$ cat config.mk
export PLATFORM = asap7
export DESIGN_NAME = fan_tach_meter
export DESIGN_NICKNAME = d
export VERILOG_FILES = /design/src/rtl/fan_tach_meter.sv
export SDC_FILE = /design/constraint.sdc
export NUM_CORES = 1
export LEC_CHECK = 0
export BUFFER_PORTS_ARGS = -buffer_cell BUFx2_ASAP7_75t_R
export CELL_PAD_IN_SITES_DETAIL_PLACEMENT = 1
export CELL_PAD_IN_SITES_GLOBAL_PLACEMENT = 2
export CORE_MARGIN = 1.5
export CORE_UTILIZATION = 27
export CORNER = TC
export CTS_BUF_LIST = BUFx4_ASAP7_75t_R
export DETAILED_ROUTE_END_ITERATION = 7
export HOLD_SLACK_MARGIN = 10.0
export PLACE_DENSITY_LB_ADDON = 0.1
export SLEW_MARGIN = 15
export SYNTH_ARGS = -nofsm -noshare
export SYNTH_HDL_FRONTEND = slang
export SYNTH_SLANG_ARGS = --single-unit
$ cat constraint.sdc
# times in ps, capacitances in fF
create_clock -name clk_i -period 390 [get_ports clk_i]
set_clock_uncertainty 15 [all_clocks]
set_input_delay 19.5 -clock clk_i [delete_from_list [all_inputs] [get_ports clk_i]]
set_output_delay 19.5 -clock clk_i [all_outputs]
set_load 1 [all_outputs]
$ cat src/rtl/fan_tach_meter.sv
// Fan tachometer speed meter: synchronizes and deglitches tach_i, counts falling
// edges over a fixed clk_en-tick window, and reports a saturated speed plus a stall flag.
module fan_tach_meter #(
   parameter int ADC_BITWIDTH          = 8,
   parameter int GATE_TICKS            = 1000000,
   parameter int GATE_COUNTER_BITWIDTH = 20,
   parameter int FILTER_TICKS          = 4,
   parameter int STALL_WINDOWS         = 3
) (
   input  logic                    clk_i,
   input  logic                    rstn_i,
   input  logic                    clk_en_i,
   input  logic                    enable_i,
   input  logic                    tach_i,
   output logic [ADC_BITWIDTH-1:0] value_o,
   output logic                    dataValid_STRB_o,
   output logic                    stall_o
);

   localparam logic [GATE_COUNTER_BITWIDTH-1:0] GATE_LAST = GATE_COUNTER_BITWIDTH'(GATE_TICKS - 1);
   localparam logic [3:0]                       FILT_LAST = 4'(FILTER_TICKS - 1);
   localparam logic [3:0]                       STALL_MAX = 4'(STALL_WINDOWS);
   localparam logic [ADC_BITWIDTH:0]            EDGE_MAX  = '1;
   localparam logic [ADC_BITWIDTH-1:0]          VAL_MAX   = '1;

   logic                             sync1_q, sync2_q;
   logic                             filt_q, filt_d;
   logic [3:0]                       filt_cnt_q, filt_cnt_d;
   logic [ADC_BITWIDTH:0]            edge_cnt_q, edge_cnt_d;
   logic [GATE_COUNTER_BITWIDTH-1:0] gate_q, gate_d;
   logic [3:0]                       stall_cnt_q, stall_cnt_d;
   logic [ADC_BITWIDTH-1:0]          value_q, win_val;
   logic                             strb_q, stall_q;
   logic                             filt_hit, fall, win_end;

   // Synchronizer runs on every clk_i, independent of clk_en_i and enable_i.
   always_ff @(posedge clk_i or negedge rstn_i) begin
      if (!rstn_i) begin
         sync1_q <= 1'b1;
         sync2_q <= 1'b1;
      end else begin
         sync1_q <= tach_i;
         sync2_q <= sync1_q;
      end
   end

   always_comb begin
      filt_hit    = (sync2_q != filt_q) && (filt_cnt_q == FILT_LAST);
      filt_cnt_d  = ((sync2_q != filt_q) && !filt_hit) ? filt_cnt_q + 4'd1 : 4'd0;
      filt_d      = filt_hit ? sync2_q : filt_q;
      fall        = filt_hit && !sync2_q;
      edge_cnt_d  = (fall && (edge_cnt_q != EDGE_MAX)) ? edge_cnt_q + 1'b1 : edge_cnt_q;
      win_end     = (gate_q == GATE_LAST);
      gate_d      = win_end ? '0 : gate_q + 1'b1;
      // An edge on the boundary tick is included via edge_cnt_d.
      win_val     = edge_cnt_d[ADC_BITWIDTH] ? VAL_MAX : edge_cnt_d[ADC_BITWIDTH-1:0];
      stall_cnt_d = (win_val != '0)            ? 4'd0 :
                    (stall_cnt_q == STALL_MAX) ? stall_cnt_q : stall_cnt_q + 4'd1;
   end

   always_ff @(posedge clk_i or negedge rstn_i) begin
      if (!rstn_i) begin
         filt_q      <= 1'b1;
         filt_cnt_q  <= '0;
         edge_cnt_q  <= '0;
         gate_q      <= '0;
         stall_cnt_q <= '0;
         value_q     <= '0;
         strb_q      <= 1'b0;
         stall_q     <= 1'b0;
      end else begin
         strb_q  <= 1'b0;
         stall_q <= (stall_cnt_q == STALL_MAX);
         if (clk_en_i) begin
            if (!enable_i) begin
               filt_q      <= 1'b1;
               filt_cnt_q  <= '0;
               edge_cnt_q  <= '0;
               gate_q      <= '0;
               stall_cnt_q <= '0;
            end else begin
               filt_q     <= filt_d;
               filt_cnt_q <= filt_cnt_d;
               gate_q     <= gate_d;
               if (win_end) begin
                  value_q     <= win_val;
                  strb_q      <= 1'b1;
                  edge_cnt_q  <= '0;
                  stall_cnt_q <= stall_cnt_d;
               end else begin
                  edge_cnt_q <= edge_cnt_d;
               end
            end
         end
      end
   end

   assign value_o          = value_q;
   assign dataValid_STRB_o = strb_q;
   assign stall_o          = stall_q;

endmodule

* Yosys cells after proc, flatten, opt, wreduce, memory -nomap -nowiden
Cells that the tools add are included.
** Word-level totals
- RAM bits :: 0
- Bits in latches :: 0
- Logic and storage cells :: 49
- Memories :: 0
- ROM bits :: 0
- Flip-flop bits (word level) :: 50
** Operators by class
- Add/subtract/negate cells :: 4
- Multipliers :: 0
- Bitwise gates (word level) :: 0
- Equality and inequality tests :: 8
- Multiplexer cells :: 17
- Div/mod/pow operators :: 0
- Shift operators :: 0
- Magnitude comparators :: 0
- Reductions and logical operators :: 10
** Operators with widths (number)
- $mux 20 :: 2
- $mux 9 :: 3
- $mux 4 :: 6
- $add 20x1->20 const B :: 1
- $eq 20x20->1 const B :: 1
- $add 9x1->9 const B :: 1
- $ne 9x9->1 const B :: 1
- $add 4x1->4 const B :: 2
- $eq 4x2->1 const B :: 2
- $mux 8 :: 1
- $reduce_bool 8->1 :: 1
- $reduce_and 3->1 :: 2
- $mux 1 :: 5
- $logic_and 1x1->1 :: 4
- $ne 2x1->1 const B :: 2
- $ne 3x3->1 const B :: 1
- $logic_not 1->1 :: 2
- $reduce_and 2->1 :: 1
- $ne 1x1->1 :: 1

* Depth between registers and ports, before layout
Gate-level depths: netlist of run 1.
- Depth in word-level cells :: 10
- Mapped depth :: 8
- Mapped depth without buffers :: 7

* Worst setup path before layout of run 1
OpenSTA, ideal clock, no wires.
- Kind :: reg2reg
- From :: register gate_q[1]
- To :: register gate_q[19]
- Library setup time :: 18.5 ps
- Buffers on the path :: 0
- Data arrival time :: 378.3 ps
- Stages on the path, launching flop included :: 8
- Required time :: 356.5 ps
- Path slack :: -21.8 ps
- Cell sequence :: DFFASRHQNx1 > OR5x1 > OR4x1 > OR2x2 > OR5x1 > OR5x1 > XNOR2x1 > AND2x4
** On the way
- Longest elaborated chain between the ends :: 3
** Ends and longest elaborated chain
- start: declaration :: line 30 : logic [GATE_COUNTER_BITWIDTH-1:0] gate_q, gate_d;
- start signal: assignment :: line 84 : gate_q <= gate_d;
- $add 20x1->20 / $eq 20x20->1 (equally long branches) :: line 54, 53
- $mux 20 (*) :: line 54 : gate_d = win_end ? '0 : gate_q + 1'b1;
- $mux 20 (*) :: line 75 : if (!enable_i) begin
Mark *: on every way between the ends. The rest lies on a longest branch, timed or not.
A chain may end at the register's enable or synchronous reset.

* Worst setup path after layout of run 1
- From :: register edge_cnt_q[1]
- To :: register stall_cnt_q[2]
** On the way
- Longest elaborated chain between the ends :: 8
** Ends and longest elaborated chain
- start: declaration :: line 29 : logic [ADC_BITWIDTH:0] edge_cnt_q, edge_cnt_d;
- start signal: assignment :: line 91 : edge_cnt_q <= edge_cnt_d;
- branches (longest 2 deep; another with $add 9x1->9)
- $mux 9 (*) :: line 52 : edge_cnt_d = (fall && (edge_cnt_q != EDGE_MAX)) ? edge_cnt_q + 1'b1 : edge_cnt_q;
- $mux 8 (*) :: line 56 : win_val = edge_cnt_d[ADC_BITWIDTH] ? VAL_MAX : edge_cnt_d[ADC_BITWIDTH-1:0];
- $reduce_bool 8->1 (*) :: line 57 : stall_cnt_d = (win_val != '0) ? 4'd0 :
- $mux 4 :: line 57
- $mux 4 :: line 85 : if (win_end) begin
- $mux 4 :: line 75
- end signal: assignment :: line 89 : stall_cnt_q <= stall_cnt_d;
- end: declaration :: line 31 : logic [3:0] stall_cnt_q, stall_cnt_d;
Mark *: on every way between the ends. The select of a mux whose other input is x is not followed.

==> results of run 1 <==
cells in the mapped netlist (all sizes together) (10+ instances only):
cell type	number	share of area [%]
DFFASRHQN	50	45
INV	40	4.1
AO21	24	4.9
AND3	19	3.9
OAI21	15	4.1
OR3	15	3.1
AND2	14	3.0
BUF	14	2.6
OA21	14	3.4
NAND2	13	2.7
NOR2	11	2.3
OR4	10	2.4
flip-flops by register name, indices dropped and copies added (netlist names):
register,cells
edge_cnt_q,9
gate_q,20
dataValid_STRB_o,1
sync1_q,1
value_o,8
filt_q,1
stall_o,1
sync2_q,1
filt_cnt_q,4
stall_cnt_q,4
power by group through the flow:
stage | logic [mW] | clock network, mW | registers, mW
finish | 0.0611 | 0.0896 | 0.121
global route | 0.0652 | 0.0975 | 0.122
CTS | 0.0610 | 0.0934 | 0.121
detailed placement | 0.0584 | 0 | 0.125
global placement | 0.0581 | 0 | 0.125
floorplan | 0.0374 | 0 | 0.128
worst paths after layout:
path                                           start  slack, ps                    endpoint
max                        edge_cnt_q[1]$_DFFE_PN0P_         11  stall_cnt_q[2]$_DFFE_PN0P_
min                                         clk_en_i         12       gate_q[5]$_DFFE_PN0P_
max reg2reg                edge_cnt_q[1]$_DFFE_PN0P_         11  stall_cnt_q[2]$_DFFE_PN0P_
min reg2reg                        sync1_q$_DFF_PN1_         31           sync2_q$_DFF_PN1_
max in group asynchronous                     rstn_i        261           sync2_q$_DFF_PN1_
min in group asynchronous                     rstn_i         22      gate_q[10]$_DFFE_PN0P_
layout make-up:
cell class              count  area, µm²  area share, %
clock buffers               5     0.5103         0.9879
clock inverters             3     0.3499         0.6774
inverters                  40      1.750          3.387
multi-input cells         199      20.79          40.25
flip-flops and latches     50      18.95          36.69
well taps                  90      2.624          5.080
tie cells                  50      2.187          4.234
repair buffers             56      4.491          8.693
logic make-up (layout without fill, tap and decap cells):
family	count (synthesis)	in the layout
AND/OR/NAND/NOR	112	112
flip-flops	50	50
other	1	50
XOR/XNOR	6	6
AO/OA/AOI/OAI	81	81
buffers and inverters	54	104
critical path: stages (launching register included):
cell	delay (ps)
DFFASRHQNx1	66
OR3x1	32
OR5x1	62
OR5x1	59
AOI22x1	19
AND5x2	49
AND5x1	43
AO21x1	17
through the flow:
step	instance area [µm²]	TNS, ps	hold WS (ps)	instances
final	51.66	0	12.25	493
after global routing	51.66	0	11.77	493
after CTS	51.39	0	11.65	492
after detailed placement	49.51	0	10.54	470
after global placement	49.51	0	10.50	470
after floorplan	44.61	-11.97	-22.17	353
repair_timing:
| item | 4_1_cts | 5_1_grt |
|---|---|---|
| setup buffers | 0 | 1 |
| setup endpoints to repair | 0 | 2 |
| resized for setup | 0 | 1 |
| hold endpoints to repair | 50 | 0 |
| hold buffers | 14 | 0 |
metal layers:
metal  GRT usage (%)  up-vias  wire [µm]
M1                 -     1215          -
M4             1.272       10         45
M6                 0        0          0
M2             12.01     1868        445
M5             1.283        0         14
M7                 0        -          0
M3             9.410       65        453
==> impl_metrics.py, run 1 <==
metrics = {
    "floorplan": {
        "fp.dieW_um": 15.54,
        "die_h_um": 15.54,
        "start_util_pct": 28.01,
        "die_area_um2": 241.5,
        "rows": 45,
        "ios": 15,
        "coreArea_um2": 151.6,
    },
    "sta": {
        "setup_ws_ps": 10.76,
        "period_needed_ps": 379.2,
        "setup_viol": 0,
        "tightest_slew_ps": 152.2,
        "drv_slew": 0,
        "max_freq_mhz": 2637,
        "max_slew_margin_pct": 52.44,
        "period_share_pct": 97.24,
        "rsz0062_at_grt": "false",
        "final_hold_viol_count": 0,
    },
    "logic_synthesis": {
        "synth_flop_cell": "DFFASRHQNx1",
        "yosysWarnings": 1,
        "yosys.area_share.xor_xnor_pct": 2.301,
        "synthAdderAreaFrac_pct": 0,
        "synth-simple-area-share_pct": 24.93,
        "syn_inst": 304,
        "synth-seq-cells": 50,
        "avgSynthCellArea_um2": 0.1397,
        "synth_comb_area_leader": "simple AND/OR/NAND/NOR gates",
        "synth_cell_types": 30,
        "synth_compound_area_share_pct": 21.33,
        "ys_seq_area_share_pct": 44.64,
        "synth_area_um2": 42.46,
        "async_reset_ff_share_pct": 100.0,
    },
    "clocking": {
        "cts_buffer_depth": 2,
        "h-tree-depth": 2,
        "clkTransAtPathRegs_ps": 34,
        "cts.sinks": 50,
        "cts_buffers": 5,
        "clock_latency_ps": 63,
        "cts-root-buf": "BUFx4",
        "tritoncts": "done",
    },
    "detailed_routing": {
        "first_iter_violations": 39,
        "num_vias": 3158,
        "ant_nets": 0,
        "drt-vias-per-instance": 6.406,
        "drt-pass1-iter-count": 3,
        "drcViolationCount": 0,
        "wl_per_cell_um": 1.945,
        "drt_wl_total_um": 959,
    },
    "final_layout": {
        "drive_above_1_share_pct": 27.54,
        "fillers": 894,
        "fin_util_pct": 34.08,
        "nets": 407,
        "syn_to_final_growth_pct": 21.67,
        "diodes": 0,
        "final_cell_mix": "DFFASRHQNx1, TIEHIx1, INVx1",
    },
    "critical_path": {
        "crit_arrival_ps": 411,
        "critPathCaptureType": "flip-flop",
        "startpoint_type": "flip-flop",
        "cp.required_ps": 422,
        "reg2regPathDepth": 7,
        "critPathMaxFanout": 6,
        "critPathKind": "flip-flop to flip-flop",
    },
    "place": {
        "dpl.hpwl_um": 698.9,
        "pre_cts_slack_ps": 7.912,
        "port_buffers": 14,
        "gp_congestion": 0.5138,
    },
    "run_status": {
        "status": "finished clean",
    },
    "power": {
        "vdd_drop_max_uv": 1695,
        "switching_share_pct": 37.43,
        "p_leak_nw": 39.35,
        "p_per_area_nw_per_um2": 5267,
        "p_int_uw": 170.2,
        "pwr-share-seq_pct": 44.6,
        "clkPwrFrac_pct": 32.9,
        "finalPower_uw": 272.1,
        "share_comb_of_total_power_pct": 22.5,
        "p_switching_uw": 101.8,
    },
    "flow_run": {
        "max_cap_viol_count": 0,
    },
    "global_route": {
        "grt_use_total_pct": 4.926,
        "grt_max_degree": 31,
        "grt_pass1_wl_um": 1539,
        "grt_overflow": 0,
        "grt_pass1_vias": 2978,
    },
    "min_path": {
        "min_path_cells": 4,
        "min_path_type": "primary input to flip-flop",
    },
}
Note: power is estimated with default switching activity, not from simulation.
==> inputs of run 2 (changes only) <==
CTS_BUF_LIST = BUFx4_ASAP7_75t_R BUFx8_ASAP7_75t_R   (was BUFx4_ASAP7_75t_R)
clock period = 320 ps   (was 390 ps; I/O delays follow)
==> impl_metrics.py, run 2 (synthesis results as in run 1) <==
metrics = {
    "floorplan": {
        "ios": 15,
        "die_area_um2": 241.5,
        "coreArea_um2": 151.6,
        "start_util_pct": 28.01,
        "die_h_um": 15.54,
        "rows": 45,
        "fp.dieW_um": 15.54,
    },
    "place": {
        "dpl_cell_area_um2": 52.95,
        "port_buffers": 14,
        "placedCellCount": 506,
        "dpl.hpwl_um": 725.5,
        "gp_congestion": 0.5125,
    },
    "sta": {
        "setup_ws_ps": -41.35,
        "final_hold_viol_count": 0,
        "whs_ps": 13.51,
        "setup_viol": 10,
        "drv_slew": 0,
        "max_slew_margin_pct": 57.91,
        "period_share_pct": 112.9,
        "rsz0062_at_grt": "true",
        "period_needed_ps": 361.4,
        "tightest_slew_ps": 134.7,
        "max_freq_mhz": 2767,
    },
    "critical_path": {
        "cp_top_family": "simple AND/OR/NAND/NOR gates",
        "path_cells": "OR3x1, OR5x1, OR5x1, AOI22x1, AND5x2, AND5x1, AO21x1",
        "slowest_stage": "DFFASRHQNx1",
        "crit_arrival_ps": 393,
        "cpPeakStageDelay_ps": 71,
        "critPathMaxFanout": 6,
        "startpoint_type": "flip-flop",
        "critPathCaptureType": "flip-flop",
        "crit_buf_inv": 0,
        "crit_path_frequent_cell": "OR5x1",
        "critPathKind": "flip-flop to flip-flop",
        "cp.required_ps": 351,
    },
    "power": {
        "p_per_area_nw_per_um2": 5865,
        "finalPower_uw": 331.3,
        "p_leak_nw": 49.32,
        "vdd_drop_max_uv": 1624,
    },
    "clocking": {
        "h-tree-depth": 2,
        "clkTransAtPathRegs_ps": 30,
        "cts-root-buf": "BUFx4",
        "clock_latency_ps": 61,
        "cts_buffers": 5,
        "cts_buffer_depth": 2,
        "tritoncts": "done",
        "cts.sinks": 50,
    },
    "detailed_routing": {
        "drt_wl_total_um": 978,
        "ant_nets": 0,
        "wl_per_cell_um": 1.804,
        "drcViolationCount": 0,
        "first_iter_violations": 80,
        "drt-pass1-iter-count": 3,
        "drt-vias-per-instance": 6.179,
        "num_vias": 3349,
    },
    "global_route": {
        "grt_use_total_pct": 5.076,
        "grt_overflow": 0,
        "grt_pass1_wl_um": 1571,
        "grt_pass1_vias": 3120,
        "grt_max_degree": 27,
    },
    "final_layout": {
        "fillers": 930,
        "finalNonFillerCells": 542,
        "syn_to_final_growth_pct": 33.07,
        "fin_util_pct": 37.28,
        "top_register": "gate_q",
        "drive_above_1_share_pct": 35.84,
        "final_cell_mix": "BUFx3, DFFASRHQNx1, TIEHIx1",
        "diodes": 0,
        "finalInstanceArea_um2": 56.50,
        "layout_commonest_cell": "BUFx3",
        "nets": 456,
        "largest_register_ffs": 20,
    },
    "run_status": {
        "status": "finished, violations left",
        "violations": "setup timing",
    },
    "min_path": {
        "min_path_type": "primary input to flip-flop",
    },
    "flow_run": {
        "max_cap_viol_count": 0,
    },
}
-- run 2: cell types whose count changed in the layout (fill, tap and decap cells not counted), sizes merged --
cell  change
BUF      +49
-- run 2: timing repair --
action | in CTS | in global routing
setup buffers | 4 | 8
hold endpoints to repair | 46 | 0
hold buffers | 16 | 0
gates cloned | 0 | 1
pin swaps | 12 | 11
resized for setup | 1 | 9
setup endpoints to repair | 11 | 23
-- run 2: path summary, 6_finish.rpt --
| check | from | endpoint | slack, ps | depth (start not counted) |
|---|---|---|---|---|
| setup / recovery | edge_cnt_q[2]$_DFFE_PN0P_ | stall_cnt_q[3]$_DFFE_PN0P_ | -41 | 7 |
| hold / removal | enable_i | gate_q[0]$_DFFE_PN0P_ | 14 | 4 |
| setup reg to reg | edge_cnt_q[2]$_DFFE_PN0P_ | stall_cnt_q[3]$_DFFE_PN0P_ | -41 | 7 |
| hold reg to reg | sync1_q$_DFF_PN1_ | sync2_q$_DFF_PN1_ | 32 | 1 |
| max in group asynchronous | rstn_i | sync2_q$_DFF_PN1_ | 197 | 5 |
| min in group asynchronous | rstn_i | gate_q[5]$_DFFE_PN0P_ | 15 | 6 |
-- run 2: worst reg2reg max path, stage delays in order, from the launching register on --
cell         delay [ps]
DFFASRHQNx1          71
OR3x1                34
OR5x1                54
OR5x1                52
AOI22x1              20
AND5x2               42
AND5x1               43
AO21x1               17
-- run 2: power breakdown --
group | switching [mW] | leakage, nW | internal (mW) | total (mW)
logic | 0.0443 | 40.5 | 0.0425 | 0.0868
clock network | 0.0655 | 0.878 | 0.0329 | 0.0984
registers | 0.00847 | 7.89 | 0.138 | 0.146
total | 0.118 | 49.3 | 0.213 | 0.331
-- run 2: per-stage QoR --
step / setup TNS (ps) / setup WS (ps)
after floorplan: -514.1 / -76.96
after detailed placement: -336.9 / -49.14
after CTS: -302.2 / -43.78
after global placement: -323.1 / -45.51
after global routing: -371.6 / -53.85
final: -257.0 / -41.35
-- run 2: area by class of cell --
type / instances / area, µm² / area share (%)
multi-input cells: 199 / 21.18 / 37.50
clock buffers: 5 / 0.5103 / 0.9032
tie cells: 50 / 2.187 / 3.871
repair buffers: 105 / 9.040 / 16.00
well taps: 90 / 2.624 / 4.645
clock inverters: 3 / 0.2479 / 0.4387
flip-flops and latches: 50 / 18.95 / 33.55
inverters: 40 / 1.750 / 3.097
-- run 2: per-layer routing --
layer	vias up	GRT usage, %	wire [µm]	part of all wire (%)
M7	-	0	0	0
M6	0	0	0	0
M5	0	1.133	13	1.3
M4	11	1.578	51	5.2
M3	100	9.398	457	47
M2	1924	12.65	455	47
M1	1314	-	-	-
==> inputs of run 3 (changes only) <==
SKIP_CTS_REPAIR_TIMING = 1   (was not set)
==> impl_metrics.py, run 3 (synthesis results as in run 1) <==
metrics = {
    "run_status": {
        "status": "finished, violations left",
        "violations": "setup timing",
    },
    "power": {
        "p_switching_uw": 118.5,
        "pwr-share-seq_pct": 44.1,
        "clkPwrFrac_pct": 29.7,
        "p_per_area_nw_per_um2": 5915,
        "p_int_uw": 213.0,
        "vdd_drop_max_uv": 1619,
        "switching_share_pct": 35.75,
        "p_leak_nw": 48.81,
        "share_comb_of_total_power_pct": 26.2,
    },
    "flow_run": {
        "max_cap_viol_count": 0,
    },
    "critical_path": {
        "startpoint_type": "flip-flop",
        "critPathKind": "flip-flop to flip-flop",
        "crit_path_frequent_cell": "OR4x1",
        "cpPeakStageDelay_ps": 64,
        "cp_top_family": "simple AND/OR/NAND/NOR gates",
        "slowest_stage": "DFFASRHQNx1",
        "cp.required_ps": 350,
        "crit_arrival_ps": 397,
        "crit_buf_inv": 0,
        "path_cells": "OR5x1, OR4x1, OR4x1, OR4x1, OR2x2, XOR2x2, AND2x2",
        "critPathCaptureType": "flip-flop",
        "critPathMaxFanout": 5,
    },
    "detailed_routing": {
        "drt-pass1-iter-count": 3,
        "drcViolationCount": 0,
        "drt_wl_total_um": 975,
        "first_iter_violations": 83,
        "ant_nets": 0,
        "wl_per_cell_um": 1.812,
        "num_vias": 3331,
        "m2_length_um": 452,
        "wl_m3_um": 460,
        "route.m4.wl_um": 50,
        "drt-vias-per-instance": 6.191,
    },
    "sta": {
        "drv_slew": 0,
        "tightest_slew_ps": 134.9,
        "whs_ps": 11.39,
        "setup_viol": 10,
        "period_share_pct": 114.9,
        "final_hold_viol_count": 0,
        "setup_ws_ps": -47.55,
        "max_slew_margin_pct": 57.84,
        "max_freq_mhz": 2721,
        "period_needed_ps": 367.6,
        "rsz0062_at_grt": "true",
    },
    "floorplan": {
        "die_area_um2": 241.5,
        "fp.dieW_um": 15.54,
        "ios": 15,
        "start_util_pct": 28.01,
        "die_h_um": 15.54,
        "coreArea_um2": 151.6,
        "rows": 45,
    },
    "final_layout": {
        "layout_commonest_cell": "BUFx3",
        "final_cell_mix": "BUFx3, DFFASRHQNx1, TIEHIx1",
        "fillers": 929,
        "largest_register_ffs": 20,
        "top_register": "gate_q",
        "syn_to_final_growth_pct": 32.04,
        "diodes": 0,
        "finalNonFillerCells": 538,
        "drive_above_1_share_pct": 35.04,
        "nets": 452,
    },
    "clocking": {
        "cts_buffers": 5,
        "cts.sinks": 50,
        "tritoncts": "done",
        "clock_latency_ps": 61,
        "h-tree-depth": 2,
        "clkTransAtPathRegs_ps": 31,
        "cts-root-buf": "BUFx4",
        "cts_buffer_depth": 2,
    },
    "min_path": {
        "min_path_type": "primary input to flip-flop",
    },
    "global_route": {
        "grt_use_total_pct": 4.909,
        "grt_max_degree": 29,
        "grt_pass1_wl_um": 1523,
        "grt_overflow": 0,
        "grt_pass1_vias": 3020,
    },
    "place": {
        "port_buffers": 14,
        "gp_congestion": 0.5125,
        "placedCellCount": 506,
        "dpl.hpwl_um": 725.5,
    },
}
## run 3: changes by cell type in the layout (fill, tap and decap cells not counted)
cell | previous run | this run
BUFx3 | 70 | 67
AND5x2 | 2 | 1
AND5x1 | 4 | 5
BUFx6f | 5 | 6
BUFx2 | 30 | 28
## run 3: layer usage
metal / track usage [%] / share of wire, %
M7: 0 / 0
M6: 0 / 0
M5: 1.100 / 1.2
M4: 1.578 / 5.1
M3: 8.979 / 47
M2: 12.31 / 46
## run 3: power by group through the flow
stage	Combinational, mW	Clock [mW]	Sequential [mW]
after floorplan	0.0464	0	0.156
after global placement	0.0787	0	0.151
after detailed placement	0.0789	0	0.151
after CTS	0.0791	0.103	0.146
after global routing	0.0917	0.108	0.147
final	0.0869	0.0986	0.146
## run 3: area by class of cell
class / instances / area [µm²] / share of cell area [%]
tap: 90 / 2.624 / 4.681
multi-input combinational: 199 / 21.01 / 37.48
inverter: 40 / 1.750 / 3.121
timing repair buffer: 101 / 8.777 / 15.66
clock buffer: 5 / 0.5103 / 0.9103
tie: 50 / 2.187 / 3.901
clock inverter: 3 / 0.2479 / 0.4421
sequential: 50 / 18.95 / 33.81
## run 3: path summary, 6_finish.rpt
path / end / startpoint / slack [ps] / depth (start not counted)
worst max register to register: gate_q[17]$_DFFE_PN0P_ / gate_q[3]$_DFFE_PN0P_ / -48 / 7
min in group asynchronous: gate_q[5]$_DFFE_PN0P_ / rstn_i / 15 / 6
worst min register to register: sync2_q$_DFF_PN1_ / sync1_q$_DFF_PN1_ / 32 / 1
max in group asynchronous: sync2_q$_DFF_PN1_ / rstn_i / 198 / 5
worst min-delay path: gate_q[5]$_DFFE_PN0P_ / clk_en_i / 11 / 5
worst max-delay path: gate_q[17]$_DFFE_PN0P_ / gate_q[3]$_DFFE_PN0P_ / -48 / 7
## run 3: worst register-to-register path, stage by stage (launching register included)
cell         delay, ps
DFFASRHQNx1         64
OR5x1               53
OR4x1               50
OR4x1               43
OR4x1               47
OR2x2               29
XOR2x2              32
AND2x2              19
## run 3: metrics by stage
step                instance area (µm²)  util, %  worst slack (ps)  power [mW]  setup TNS, ps
finish                            56.06    36.99            -47.55      0.3316         -325.2
global route                      56.06    36.99            -57.15      0.3465         -449.0
CTS                               53.71    35.44            -53.73      0.3289         -381.3
detailed placement                52.95    34.94            -49.14      0.2296         -336.9
global placement                  52.95    34.94            -45.51      0.2292         -323.1
floorplan                         44.86        -            -76.96      0.2028         -514.1
